--- src/rtl/cen_pkg.sv ---
// Shared constants and FSM state type for the centering accumulator.
// Optional CEN_ACC_SAT_EN switches lanes to saturating adds.
package cen_pkg;

  localparam int DATA_W_DEF = 32;
  localparam int SUM_W_DEF  = 40;
  localparam int N_LOG2_DEF = 7;
  localparam int FRAME_LEN  = 1 << N_LOG2_DEF;

  typedef enum logic [1:0] {
    IDLE,
    ACCUM,
    PRESENT,
    FINISH
  } state_t;

endpackage

--- src/rtl/cen_acc_lane.sv ---
// One channel of the centering accumulator: clearable running sum.
// Under CEN_ACC_SAT_EN the add saturates and flags it via sat.
module cen_acc_lane
  import cen_pkg::*;
#(
  parameter int DATA_W = DATA_W_DEF,
  parameter int SUM_W  = SUM_W_DEF
) (
  input  logic              clk,
  input  logic              rst_n,
  input  logic              clr,
  input  logic              add_en,
  input  logic [DATA_W-1:0] x,
`ifdef CEN_ACC_SAT_EN
  output logic              sat,
`endif
  output logic [SUM_W-1:0]  sum
);

  logic [SUM_W-1:0] xe;
  logic [SUM_W-1:0] nxt;

  assign xe = SUM_W'(x);

`ifdef CEN_ACC_SAT_EN
  logic [SUM_W:0] wide;
  assign wide = {1'b0, sum} + {1'b0, xe};
  assign sat  = add_en & wide[SUM_W];
  assign nxt  = wide[SUM_W] ? '1 : wide[SUM_W-1:0];
`else
  assign nxt = sum + xe;
`endif

  always_ff @(posedge clk or negedge rst_n) begin
    if (!rst_n)      sum <= '0;
    else if (clr)    sum <= '0;
    else if (add_en) sum <= nxt;
  end

endmodule

--- src/rtl/cen_accumulator.sv ---
// Frame accumulator feeding the centering divider (four channels).
// Optional CEN_ACC_SAT_EN adds saturation and the sticky ovf output.
module cen_accumulator
  import cen_pkg::*;
#(
  parameter int DATA_W = DATA_W_DEF,
  parameter int SUM_W  = SUM_W_DEF,
  parameter int N_LOG2 = N_LOG2_DEF
) (
  input  logic              clk,
  input  logic              rst_n,
  input  logic              start,
  input  logic              in_valid,
  output logic              in_ready,
  input  logic [DATA_W-1:0] x1,
  input  logic [DATA_W-1:0] x2,
  input  logic [DATA_W-1:0] x3,
  input  logic [DATA_W-1:0] x4,
  output logic [SUM_W-1:0]  sum1,
  output logic [SUM_W-1:0]  sum2,
  output logic [SUM_W-1:0]  sum3,
  output logic [SUM_W-1:0]  sum4,
  output logic              div_en,
  output logic              busy,
  output logic              done,
`ifdef CEN_ACC_SAT_EN
  output logic              ovf,
`endif
  output logic [N_LOG2:0]   sample_cnt
);

  localparam int CNT_W = N_LOG2 + 1;
  localparam int FRM   = 1 << N_LOG2;

  state_t state, nxt_state;
  logic   clr, xfer, last;

  logic [DATA_W-1:0] xv [4];
  logic [SUM_W-1:0]  sv [4];

  assign in_ready = (state == ACCUM);
  assign div_en   = (state == PRESENT);
  assign done     = (state == FINISH);
  assign busy     = (state == ACCUM) || (state == PRESENT);

  assign clr  = (state == IDLE) && start;
  assign xfer = in_valid && in_ready;
  assign last = xfer && (sample_cnt == CNT_W'(FRM - 1));

  always_ff @(posedge clk or negedge rst_n) begin
    if (!rst_n) state <= IDLE;
    else        state <= nxt_state;
  end

  always_comb begin
    nxt_state = state;
    unique case (state)
      IDLE:    if (start) nxt_state = ACCUM;
      ACCUM:   if (last)  nxt_state = PRESENT;
      PRESENT: nxt_state = FINISH;
      FINISH:  nxt_state = IDLE;
      default: nxt_state = IDLE;
    endcase
  end

  always_ff @(posedge clk or negedge rst_n) begin
    if (!rst_n) begin
      sample_cnt <= '0;
    end else begin
      unique case (1'b1)
        clr:     sample_cnt <= '0;
        xfer:    sample_cnt <= sample_cnt + 1'b1;
        default: sample_cnt <= sample_cnt;
      endcase
    end
  end

  assign xv[0] = x1;
  assign xv[1] = x2;
  assign xv[2] = x3;
  assign xv[3] = x4;

`ifdef CEN_ACC_SAT_EN
  logic [3:0] sat;

  always_ff @(posedge clk or negedge rst_n) begin
    if (!rst_n)    ovf <= 1'b0;
    else if (clr)  ovf <= 1'b0;
    else if (|sat) ovf <= 1'b1;
  end
`endif

  for (genvar k = 0; k < 4; k++) begin : g_lane
    cen_acc_lane #(
      .DATA_W (DATA_W),
      .SUM_W  (SUM_W)
    ) u_lane (
      .clk    (clk),
      .rst_n  (rst_n),
      .clr    (clr),
      .add_en (xfer),
      .x      (xv[k]),
`ifdef CEN_ACC_SAT_EN
      .sat    (sat[k]),
`endif
      .sum    (sv[k])
    );
  end

  assign sum1 = sv[0];
  assign sum2 = sv[1];
  assign sum3 = sv[2];
  assign sum4 = sv[3];

endmodule

--- config.mk ---
export PLATFORM = ihp-sg13g2
export DESIGN_NAME = cen_accumulator
export DESIGN_NICKNAME = d
export VERILOG_FILES = /design/src/rtl/cen_pkg.sv /design/src/rtl/cen_acc_lane.sv /design/src/rtl/cen_accumulator.sv
export SDC_FILE = /design/constraint.sdc
export NUM_CORES = 1
export LEC_CHECK = 0
export ABC_AREA = 1
export BUFFER_PORTS_ARGS = -buffer_cell sg13g2_buf_2
export CORE_MARGIN = 35
export CORE_UTILIZATION = 55
export CTS_CLUSTER_DIAMETER = 100
export DETAILED_ROUTE_END_ITERATION = 6
export PLACE_DENSITY_LB_ADDON = 0.2
export SETUP_SLACK_MARGIN = 0.15
export SYNTH_ARGS = -nofsm -noshare
export SYNTH_HDL_FRONTEND = slang
export SYNTH_SLANG_ARGS = --single-unit
--- constraint.sdc ---
create_clock -name clk -period 3.1 [get_ports clk]
set_input_delay 0.93 -clock clk [delete_from_list [all_inputs] [get_ports clk]]
set_output_delay 0.93 -clock clk [all_outputs]
set_load 0.02 [all_outputs]
Yosys cells after proc, flatten, opt, wreduce, memory -nomap -nowiden. Cells that the tools add are included.

Register bits after elaboration: 170. Output and inout port bits: 172. Logic and storage cells: 36.

Reduce and logical (&&, ||, !) cells: 7. $add $sub $neg: 5. Eq/ne operators: 6. Multiplexer cells: 12.

Operators by type and width (count): two-way mux 40 bit (8); adder 40 x 32 -> 40 bit (4); case mux 8 bit (2 select lines) (1); adder 8 x 1 -> 8 bit (second input constant) (1); equality test 8 x 7 -> 1 bit (second input constant) (1); case mux 2 bit (4 select lines) (1); equality test 2 bit (second input constant) (2); two-way mux 2 bit (2); logical AND 1 bit (3); equality test 2 x 1 -> 1 bit (second input constant) (1); logical NOT 2 bit (1); != test 2 x 1 -> 1 bit (second input constant) (1); != test 2 bit (second input constant) (1); AND reduction 2 bit (1); nonzero test 2 bit (1); logical OR 1 bit (1).

Longest topological paths before layout. Gate-level depths: netlist of run 1.

Depth in word-level cells: 5. Mapped depth: 31. Depth with buffers taken out: 31.

Modules after synthesis. A second synthesis of run 1 with hierarchy kept.

Cells, all modules: 1952. Area, all modules: 23006.3 µm².

Modules (own cells, without submodules): cen_acc_lane (area an instance 5510.3 µm², cells each 471, times used 4, seq. area each 1959.6 µm²); cen_accumulator (area an instance 965.3 µm², cells each 68, times used 1, seq. area each 489.9 µm²).

Least setup slack after synthesis of run 1. Ideal clock, no wire load.

Path kind: input port to flip-flop. Start point: input x3[0]. End point: register g_lane[2].u_lane.sum[29]. Library setup time: 0.119 ns. Buffers on the path: 1. Cell stages on the path: 28. Data required time: 2.981 ns. Slack: 0.210 ns. Data arrival time: 2.771 ns. Path through: nand2_2 -> o21ai_1 -> nand2_2 -> nand3_1 -> nand3_1 -> nand2_2 -> nand3_1 -> o21ai_1 -> nand2_2 -> nand2_2 -> nand3_1 -> nand2_2 -> nand3_1 -> nand2_2 -> nand3_1 -> nand2_2 -> nand3_1 -> nand2_2 -> nand3_1 -> nand2_2 -> nand2_2 -> nand2b_2 -> buf_8 -> nand2_2 -> nand2_1 -> nand2_2 -> nand3_1 -> nand2_2.

Longest elaborated chain between the ends: 3.

RTL lines: from (decl) (RTL line cen_accumulator.sv:17) `input logic [DATA_W-1:0] x3,`; adder 40 x 32 -> 40 bit (RTL line cen_acc_lane.sv:31) `assign nxt = sum + xe;`; two-way mux 40 bit (RTL line cen_acc_lane.sv:37) `else if (add_en) sum <= nxt;`; two-way mux 40 bit (RTL line cen_acc_lane.sv:36) `else if (clr) sum <= '0;`; to (signal assigned) (RTL line cen_acc_lane.sv:37); to (decl) (RTL line cen_acc_lane.sv:17) `output logic [SUM_W-1:0] sum`.

No other way between the ends. The select of a mux whose other input is x is not followed. A chain may end at the register's enable or synchronous reset.

Worst setup path after layout of run 1.
Start point: input x2[1]. End point: register g_lane[1].u_lane.sum[39].

Longest elaborated chain between the ends: 3.

RTL lines: from (decl) (RTL line cen_accumulator.sv:16) `input logic [DATA_W-1:0] x2,`; adder 40 x 32 -> 40 bit (RTL line cen_acc_lane.sv:31); two-way mux 40 bit (RTL line cen_acc_lane.sv:37); two-way mux 40 bit (RTL line cen_acc_lane.sv:36); to (signal assigned) (RTL line cen_acc_lane.sv:37); to (decl) (RTL line cen_acc_lane.sv:17).

No other way between the ends. The select of a mux whose other input is x is not followed.

==> results of run 1 <==
how the worst max path moves through the flow:
stage / end / startpoint / slack [ns] / depth (start not counted)
after floorplan: g_lane[2].u_lane.sum[29] / x3[0] / 0.21 / 28
after global placement: g_lane[2].u_lane.sum[39] / x3[0] / -0.01 / 29
after detailed placement: g_lane[1].u_lane.sum[39] / x2[1] / -0.07 / 30
after CTS: g_lane[3].u_lane.sum[37] / x4[1] / 0.31 / 29
after global routing: g_lane[1].u_lane.sum[39] / x2[1] / 0.09 / 30
final: g_lane[1].u_lane.sum[39] / x2[1] / 0.24 / 30
registers in the layout (all words and copies together) (netlist names):
register	flops
sample_cnt	8
state	2
g_lane.u_lane.sum	160
cells in the final DEF, fill, tap and decap left out:
cell,netlist,routed
a21o_1,18,18
a21oi_1,171,171
a221oi_1,1,1
a22oi_1,4,4
and2_1,24,24
and3_1,4,4
buf_1,43,148
buf_16,1,17
buf_2,1,307
buf_8,9,38
dfrbpq_1,170,170
inv_1,310,320
inv_2,1,1
nand2_1,397,393
nand2_2,89,93
nand2b_1,71,71
nand2b_2,6,6
nand3_1,134,134
nand3b_1,4,4
nand4_1,3,3
nor2_1,266,266
nor2_2,3,3
nor2b_1,39,39
nor3_1,9,9
nor3_2,3,3
nor4_1,2,2
o21ai_1,219,219
or2_1,8,8
xnor2_1,8,8
xor2_1,13,13
report_power, final:
part           internal (mW)  switching [mW]
clock                   1.54           0.777
sequential              4.15           0.477
combinational           1.93            3.38
total                   7.63            4.63
worst min-delay path: stages (launching register included):
cell	delay [ns]
dfrbpq_1	0.18
a21oi_1	0.05
nor2_1	0.03
routing by layer:
metal   global-route usage [%]  wire (µm)  vias to the layer above
Metal5                       0         38                        -
Metal4                  0.4875       2919                        6
Metal3                   16.11      26920                      431
Metal2                   24.45      31600                     6326
Metal1                       -          -                     7460
stage by stage:
stage               cell area, µm²  setup WS (ns)
floorplan                    23420         0.2103
global placement             26580       -0.01108
detailed placement           26580       -0.07486
CTS                          28140         0.3106
global route                 28440        0.09482
finish                       28440         0.2444
cell type report:
cell class | instances | share of cell area (%)
inverter | 311 | 5.959
timing repair buffer | 461 | 14.14
clock buffer | 49 | 5.289
clock inverter | 10 | 0.1914
sequential | 170 | 29.28
multi-input combinational | 1496 | 45.13
logic make-up (layout without fill, tap and decap cells):
| family | after synthesis | count (layout) | synth area share [%] |
|---|---|---|---|
| AOI/OAI and AO/OA | 413 | 413 | 16.33 |
| xor gates and xnor gates | 21 | 21 | 1.301 |
| buffers and inverters | 365 | 831 | 9.706 |
| DFF | 170 | 170 | 35.56 |
| and+or+nand+nor | 1062 | 1062 | 37.11 |
timing repair:
item / 4_1_cts / 5_1_grt
setup endpoints to repair: 0 / 34
setup buffers: 0 / 30
gates resized for setup: 0 / 9
==> out/results.tsv, run 1 <==
metric	value	unit
vias in the first global route	13471	
Detailed Routing Iterations Pass 1	5	
via count	14223	
Post-Syn Nets	2163	
Routed Antenna Nets	0	
number of antenna diodes	0	
fin nets	2621	
Worst Hold End	g_lane[1].u_lane.sum[36]	
CP max stage cell	nand3_1	
Final Util	68.94	%
critical path type	in -> reg	
critical path launch point type	input pin	
TritonCTS clock tree	done	
CP Capture Type	flip-flop	
hold_buf cts	0	
Worst R2R Setup Slack	0.59	ns
Site Rows	53	
flops & latches, synth	170	
Die ar.	76370	µm²
Final Hold Fails	0	
Synth top area share	35.56	%
largest net degree at the start of global routing	17	
Fmax achieved	350.2	MHz
H-tree depth	5	
FF/Latch Area	8328	µm²
WHS	0.2947	ns
hold path start	g_lane[1].u_lane.sum[36]	
Lkg Pwr	967.1	nW
max incr delay on CP	0.19	ns
Filler Cells Inserted	2152	
Worst Path Max Fanout	4	
Buf+Inv Stages, Crit Path	1	
first-pass GRT wire length	90560	µm
Placed Cells incl. Taps	2408	
crit-path most repeated cell	nand2_2	
FF-to-FF path depth	29	
Ys Warns	1	
DP HPWL	50750	µm
cells after synthesis	2031	
multi-input logic area	12840	µm²
RR Startpoint	g_lane[1].u_lane.sum[1]	
CTS Buffer Depth	3	
# DRC	0	
run status	complete, but fails checks	
share of cells above drive strength 1	18.74	%
Initial DRC Count	779	
Worst Hold Path Cells	2	
max-fanout violation count	1	
Sink Count	170	
violated checks	max-fanout violations	
Synth Area per Inst	11.53	µm²
tap cells	0	
mapped cell area	23420	µm²
RSZ-0062 raised after global routing	true	
Worst EP arrival	3.11	ns
routed wire length	61480	µm
Yosys top cell by area	dfrbpq_1	
clock-pin slew on the worst setup and hold paths	0.03	ns
number of vias per cell	5.696	
Initial Utilization	56.78	%
reg-to-reg critical path endpoint	g_lane[1].u_lane.sum[39]	
die height	276.4	µm
most common cell in the netlist	nand2_1	
power density over the cells	431.0	nW/µm²
total core area	41250	µm²
clk root buf	buf_8	
Layout Cells excl Fill	2497	
total grt overflow	0	
worst endpoint required time	3.36	ns
num ports	304	
initial antenna violation count	0	
worst hold path class	reg -> reg	
Tot Pwr	12.26	mW
register area share after synthesis	35.56	%
I/O Buffers	303	
Layout Area Growth over Synthesis	21.42	%
CTS Buf Count	49	
Skew-Pair Late Insertion Delay	0.38	ns
Worst Tran Pin Value	0.2771	ns
worst relative slew slack	88.95	%
Finish-stage setup viols	0	
post-layout min period	2.856	ns
Fin Clk Skew	0.01057	ns
GRT Total Usage	10.05	%
largest cells by area after synthesis	dfrbpq_1 (36%), nand2_1 (12%), o21ai_1 (8.5%)	
Final GP Congestion	0.5685	
Routed WL per cell	24.62	µm
ys flop type	dfrbpq_1	
Synth top cells by count	nand2_1 (397), inv_1 (310), nor2_1 (266)	
post-route setup TNS	0	ns
Max rail drop VDD	22.79	mV
Final Max Slew Viols	0	
Die X-Extent	276.4	µm
Synth cell types	30	
number of max-cap violations	0	
Tcrit/Tclk final	92.12	%
cell family with most CP delay	simple AND/OR/NAND/NOR gates	
Power figures use the tool's default switching activity.
==> run 2: changes to the inputs <==
--- a/config.mk
+++ b/config.mk
@@ -9,2 +9,3 @@
 export BUFFER_PORTS_ARGS = -buffer_cell sg13g2_buf_2
+export CORE_ASPECT_RATIO = 0.7
 export CORE_MARGIN = 35
==> constraint.sdc (replaced) <==
create_clock -name clk -period 3.1 [get_ports clk]
set_input_delay 0.155 -clock clk [delete_from_list [all_inputs] [get_ports clk]]
set_output_delay 0.155 -clock clk [all_outputs]
set_load 0.02 [all_outputs]
==> run 2 against run 1 <==
Net effect:
- sequential power about the same
- fmax up 11%
- largest cell class unchanged
- via count shrank 1.4%
- the flow still finishes with violations (max-fanout violations)
- critical endpoint is now g_lane[3].u_lane.sum[36]
==> out/results.tsv, run 2 (same netlist as run 1, synthesis figures left out) <==
metric	value	unit
Worst setup startpoint	g_lane[3].u_lane.sum[0]	
Critical Path End	g_lane[3].u_lane.sum[36]	
CTS Buffer Depth	3	
Worst EP arrival	2.83	ns
power density over the cells	434.2	nW/µm²
worst relative slew slack	85.25	%
GRT Total Usage	10.15	%
first-pass GRT wire length	91430	µm
Post-CTS Resized	0	
Reg with most FFs	g_lane.u_lane.sum	
Max rail drop VDD	10.80	mV
number of vias per cell	5.788	
H-tree depth	5	
critical path depth in cells	31	
fin nets	2548	
DP HPWL	51080	µm
part of the power in registers	38.4	%
die height	242.7	µm
max FFs per register	160	
FF-to-FF path depth	31	
max-fanout violation count	1	
reg-to-reg critical path endpoint	g_lane[3].u_lane.sum[36]	
critical path type	reg -> reg	
Die X-Extent	316.7	µm
clk root buf	buf_8	
Psw	4.589	mW
Sink Count	170	
via count	14030	
Routed WL per cell	25.41	µm
number of antenna diodes	0	
max incr delay on CP	0.20	ns
Routed Antenna Nets	0	
Detailed Routing Iterations Pass 1	5	
initial antenna violation count	0	
critical path launch point type	flip-flop	
worst hold path class	in -> async	
total grt overflow	0	
number of max-cap violations	0	
CP Capture Type	flip-flop	
final instance area	27810	µm²
Lkg Pwr	980.4	nW
I/O Buffers	303	
Final GP Congestion	0.5823	
violated checks	max-fanout violations	
Final Hold Fails	0	
Site Rows	44	
post-route setup TNS	0	ns
commonest non-fill, non-tap cell in the layout	nand2_1	
CTS Buf Count	49	
Finish-stage setup viols	0	
Initial Utilization	57.19	%
routed wire length	61590	µm
Worst Path Max Fanout	7	
Final Max Slew Viols	0	
Skew-Pair Late Insertion Delay	0.38	ns
Initial DRC Count	722	
clock-pin slew on the worst setup and hold paths	0.03	ns
Worst Tran Pin Value	0.3699	ns
num ports	304	
Die ar.	76840	µm²
tap cells	0	
clock network fraction of total power	19.1	%
vias in the first global route	13660	
post-layout min period	2.568	ns
Fmax achieved	389.4	MHz
most frequent cells in the layout	nand2_1 (397), inv_1 (320), buf_2 (306)	
Worst R2R Setup Slack	0.53	ns
largest net degree at the start of global routing	17	
# DRC	0	
Tot Pwr	12.07	mW
run status	complete, but fails checks	
total core area	40950	µm²
Placed Cells incl. Taps	2362	
Comb pwr share	42.5	%
RSZ-0062 raised after global routing	false	
CP max stage cell	dfrbpq_1	
share of cells above drive strength 1	18.89	%
RR Startpoint	g_lane[3].u_lane.sum[0]	
Layout Area Growth over Synthesis	18.72	%
biggest regs	g_lane.u_lane.sum: 160 flops, sample_cnt: 8 flops, state: 2 flops	
Fin Clk Skew	0.01148	ns
Tcrit/Tclk final	82.84	%
worst endpoint required time	3.36	ns
Buf+Inv Stages, Crit Path	2	
cell family with most CP delay	simple AND/OR/NAND/NOR gates	
Int Pwr	7.484	mW
TritonCTS clock tree	done	
placed cell area	26200	µm²
Layout Cells excl Fill	2424	
Sw Share	38.01	%
[run 2: changes by cell type in the layout (fill, tap and decap cells not counted), sizes merged]
cell	delta
dlygate4sd3	+3
buf	-76
[run 2: cell type report]
cell class | instances | area, µm²
inverters | 311 | 1695
multi-input cells | 1496 | 12820
flip-flops and latches | 170 | 8328
repair buffers | 388 | 3406
clock inverters | 10 | 54.43
clock buffers | 49 | 1504
fillers | 2165 | 13150
[run 2: timing repair]
| item | CTS | global route |
|---|---|---|
| setup endpoints to repair | 0 | 0 |
| hold buffers | 3 | 0 |
| setup buffers | 0 | 0 |
| hold endpoints to repair | 3 | 0 |
[run 2: worst min-delay path by stage]
stage,end,slack [ns]
floorplan,g_lane[0].u_lane.sum[0],0.25
global placement,g_lane[3].u_lane.sum[39],0.29
detailed placement,g_lane[1].u_lane.sum[36],0.29
CTS,g_lane[1].u_lane.sum[0],0.02
global route,g_lane[0].u_lane.sum[8],0.002
finish,g_lane[0].u_lane.sum[8],0.04
[run 2: power groups by stage]
stage                     logic [mW]  clock network, mW  registers, mW
after floorplan                 3.11                  0           4.98
after global placement          4.98                  0           4.62
after detailed placement        5.09                  0           4.66
after CTS                       5.14               2.32           4.63
after global routing            5.72               2.42           4.72
final                           5.13               2.31           4.63
[run 2: routing by layer]
metal / routed length (µm) / part of all wire (%) / track usage [%] / vias up
Metal5: 94 / 0.15 / 0 / -
Metal4: 2444 / 4.0 / 0.4818 / 8
Metal3: 27600 / 45 / 16.82 / 386
Metal2: 31450 / 51 / 24.02 / 6309
Metal1: - / - / - / 7327
[run 2: stage by stage]
step | hold slack, ns | setup slack, ns | util, %
floorplan | 0.2520 | 0.8601 | -
global placement | 0.2888 | 0.6775 | 63.97
detailed placement | 0.2939 | 0.5665 | 63.97
CTS | 0.02113 | 0.5327 | 67.90
global route | 0.002046 | 0.1795 | 67.90
finish | 0.04386 | 0.5321 | 67.90
[run 2: worst reg2reg max path: cells and delay by family, from the launching register on]
kind / cells / stage delay, ns
flip-flops: 1 / 0.20
buffers and inverters: 2 / 0.25
AND/OR/NAND/NOR: 29 / 1.98
==> run 3: changes to the inputs <==
- ABC_AREA: 1 -> 0
- CORE_UTILIZATION: 55 -> 53
- clock period: 3.1 -> 2.2 ns (I/O delays scaled with it)
==> run 3 against run 2 <==
Net effect:
- the flow finishes with violations (max-fanout violations, negative setup slack)
- first-iteration DRC count rose by 58%
- via count increased by 25%
- count of clock-buffer cells in the layout grew 1
- non-clock buffer count is 343 higher
- setup slack lost 0.61 ns
- register-to-register slack got worse by 0.61 ns
- critical path depth down 9
- sequential power grew 39%
- clock skew is 0.0042 ns lower
- power rose by 51%
- final area increased by 21%
- critical endpoint is now g_lane[1].u_lane.sum[17]
- largest cell class unchanged
- highest routed layer unchanged
==> out/results.tsv, run 3 <==
metric	value	unit
mapped cell area	27680	µm²
Fin Clk Skew	0.007301	ns
CP Capture Type	flip-flop	
cells after synthesis	2241	
RSZ-0062 raised after global routing	true	
CTS Buffer Depth	3	
flops & latches, synth	170	
Fmax achieved	438.1	MHz
first-pass GRT wire length	115900	µm
number of max-cap violations	0	
register area share after synthesis	30.09	%
Metal2 GRT Util	26.62	%
tap cells	0	
vias in the first global route	16553	
DR WL Metal3	33880	µm
Layout Cells excl Fill	2723	
Worst EP arrival	2.55	ns
power density over the cells	542.8	nW/µm²
Site Rows	49	
die height	261.2	µm
Layout Area Growth over Synthesis	21.66	%
critical path launch point type	flip-flop	
largest cells by area after synthesis	dfrbpq_1 (30%), o21ai_1 (9.6%), buf_1 (6.9%)	
Die ar.	89630	µm²
num ports	304	
initial antenna violation count	0	
DP HPWL	60710	µm
via count	17504	
ys flop type	dfrbpq_1	
Final Max Slew Viols	0	
Finish-stage setup viols	20	
total core area	50500	µm²
Ys Warns	1	
Final Hold Fails	0	
# DRC	0	
max incr delay on CP	0.24	ns
Worst setup startpoint	g_lane[1].u_lane.sum[1]	
Synth top area share	30.09	%
Final Util	66.69	%
cell family with most CP delay	buffers and inverters	
most frequent cells in the layout	buf_2 (357), buf_1 (328), o21ai_1 (294)	
hold path start	x3[19]	
clk root buf	buf_8	
Yosys top cell by area	dfrbpq_1	
Post-Syn Nets	2373	
Reg with most FFs	g_lane.u_lane.sum	
Synth cell types	36	
Detailed Routing Iterations Pass 1	5	
Die X-Extent	343.2	µm
violated checks	max-fanout violations, negative setup slack	
WHS	0.02658	ns
worst endpoint required time	2.46	ns
Final GP Congestion	0.5895	
placed cell area	29670	µm²
CP max stage cell	or4_1	
worst hold path class	in -> reg	
Initial Utilization	54.81	%
global-route track usage on Metal3	17.12	%
Worst Path Max Fanout	3	
I/O Buffers	303	
Worst Tran Pin Value	0.5098	ns
Max rail drop VDD	21.52	mV
fin nets	2846	
largest net degree at the start of global routing	17	
final instance area	33680	µm²
Routed WL per cell	28.74	µm
Routed Antenna Nets	0	
H-tree depth	5	
Lkg Pwr	1264	nW
run status	complete, but fails checks	
grt peak-use layer	Metal2	
CTS Buf Count	49	
crit-path most repeated cell	buf_1	
WL Metal2	40250	µm
critical path type	reg -> reg	
Synth Area per Inst	12.35	µm²
Cell Chain, Critical Path	a22oi_1, or3_1, a21oi_2, or4_1, nand4_1, buf_2, buf_1, buf_1, buf_1, buf_1, buf_1, buf_1, buf_1, buf_1, buf_1, buf_1, buf_1, and3_2, a21oi_2, xnor2_1, a21o_1, a21o_1	
Tot Pwr	18.28	mW
Placed Cells incl. Taps	2449	
Buf+Inv Stages, Crit Path	12	
worst setup margin	-0.08251	ns
share of cells above drive strength 1	20.46	%
number of vias per cell	6.428	
Synth top cells by count	o21ai_1 (294), buf_1 (263), nand2_1 (253)	
worst relative slew slack	79.67	%
routed wire length	78260	µm
most common cell in the netlist	o21ai_1	
post-layout min period	2.283	ns
Skew-Pair Late Insertion Delay	0.38	ns
Sink Count	170	
Initial DRC Count	1142	
total grt overflow	0	
Tcrit/Tclk final	103.8	%
Metal4 GRT Util	0.3440	%
RR Startpoint	g_lane[1].u_lane.sum[1]	
max-fanout violation count	1	
max FFs per register	160	
biggest regs	g_lane.u_lane.sum: 160 flops, sample_cnt: 8 flops, state: 2 flops	
WL Metal4	4087	µm
TritonCTS clock tree	done	
clock-pin slew on the worst setup and hold paths	0.03	ns
GRT Total Usage	10.79	%
commonest non-fill, non-tap cell in the layout	buf_2	
number of antenna diodes	0	
## run 3: cell types whose count changed in the layout (fill, tap and decap cells not counted), moves of 55 or more
cell | before | now
nand2_1 | 397 | 240
nand2_2 | 89 | 15
nor2_1 | 266 | 164
a21o_1 | 18 | 81
nand3_1 | 134 | 77
or2_1 | 8 | 63
o21ai_1 | 219 | 294
inv_1 | 320 | 113
a21oi_1 | 171 | 106
xnor2_1 | 8 | 96
buf_1 | 78 | 328
## run 3: area by class of cell
| class | instances | area (µm²) |
|---|---|---|
| Clock inverter | 10 | 54.43 |
| Timing Repair Buffer | 731 | 6434 |
| Clock buffer | 50 | 1511 |
| Fill cell | 2590 | 16820 |
| Multi-Input combinational cell | 1657 | 16720 |
| Inverter | 105 | 575.2 |
| Sequential cell | 170 | 8384 |
## run 3: power by group
group	total, mW	switching, mW	internal [mW]
clock network	3.29	1.11	2.18
registers	6.44	0.799	5.65
logic	8.54	5.05	3.49
## run 3: per-stage QoR
step / setup TNS, ns / setup slack, ns
3_5_place_dp: -2.251 / -0.2044
6_report: -0.6677 / -0.08251
5_1_grt: -8.175 / -0.2625
4_1_cts: -0.2106 / -0.05546
2_1_floorplan: 0 / 0.08794
3_3_place_gp: -0.5485 / -0.1236
## run 3: routing by layer
| layer | up-vias | part of all wire [%] |
|---|---|---|
| Metal5 | - | 0.052 |
| Metal2 | 8141 | 51 |
| Metal1 | 8601 | - |
| Metal3 | 752 | 43 |
| Metal4 | 10 | 5.2 |
## run 3: worst paths after layout
path                       depth (start not counted)                        to  slack (ns)
max                                               22  g_lane[1].u_lane.sum[17]       -0.08
min                                                4  g_lane[2].u_lane.sum[19]        0.03
max reg2reg                                       22  g_lane[1].u_lane.sum[17]       -0.08
min reg2reg                                        1  g_lane[2].u_lane.sum[18]        0.30
max in group asynchronous                          4  g_lane[0].u_lane.sum[24]        1.41
min in group asynchronous                          1  g_lane[2].u_lane.sum[32]        0.04
## run 3: worst reg2reg max path, stage delays in order (launching register included)
cell,delay (ns)
dfrbpq_2,0.19
a22oi_1,0.09
or3_1,0.13
a21oi_2,0.08
or4_1,0.24
nand4_1,0.06
buf_2,0.10
buf_1,0.07
buf_1,0.06
buf_1,0.06
buf_1,0.07
buf_1,0.06
buf_1,0.06
buf_1,0.07
buf_1,0.06
buf_1,0.06
buf_1,0.06
buf_1,0.06
and3_2,0.15
a21oi_2,0.06
xnor2_1,0.12
a21o_1,0.13
a21o_1,0.11
## run 3: repair_timing
item                                    in CTS  in global routing
pin swaps                                  150                167
hold endpoints to repair                    30                  1
endpoints found under the setup margin      75                 97
setup buffers                               98                 84
resized for setup                           62                 73
hold buffers                                31                  1
## run 3: kinds of logic (layout without fill, tap and decap cells)
logic type	Yosys count	in the layout	synth area share, %
and+or+nand+nor	911	911	29.01
AOI/OAI and AO/OA	590	590	21.29
buffers and inverters	414	896	11.20
DFF	170	170	30.09
xor gates and xnor gates	144	144	7.552
muxes	12	12	0.8587
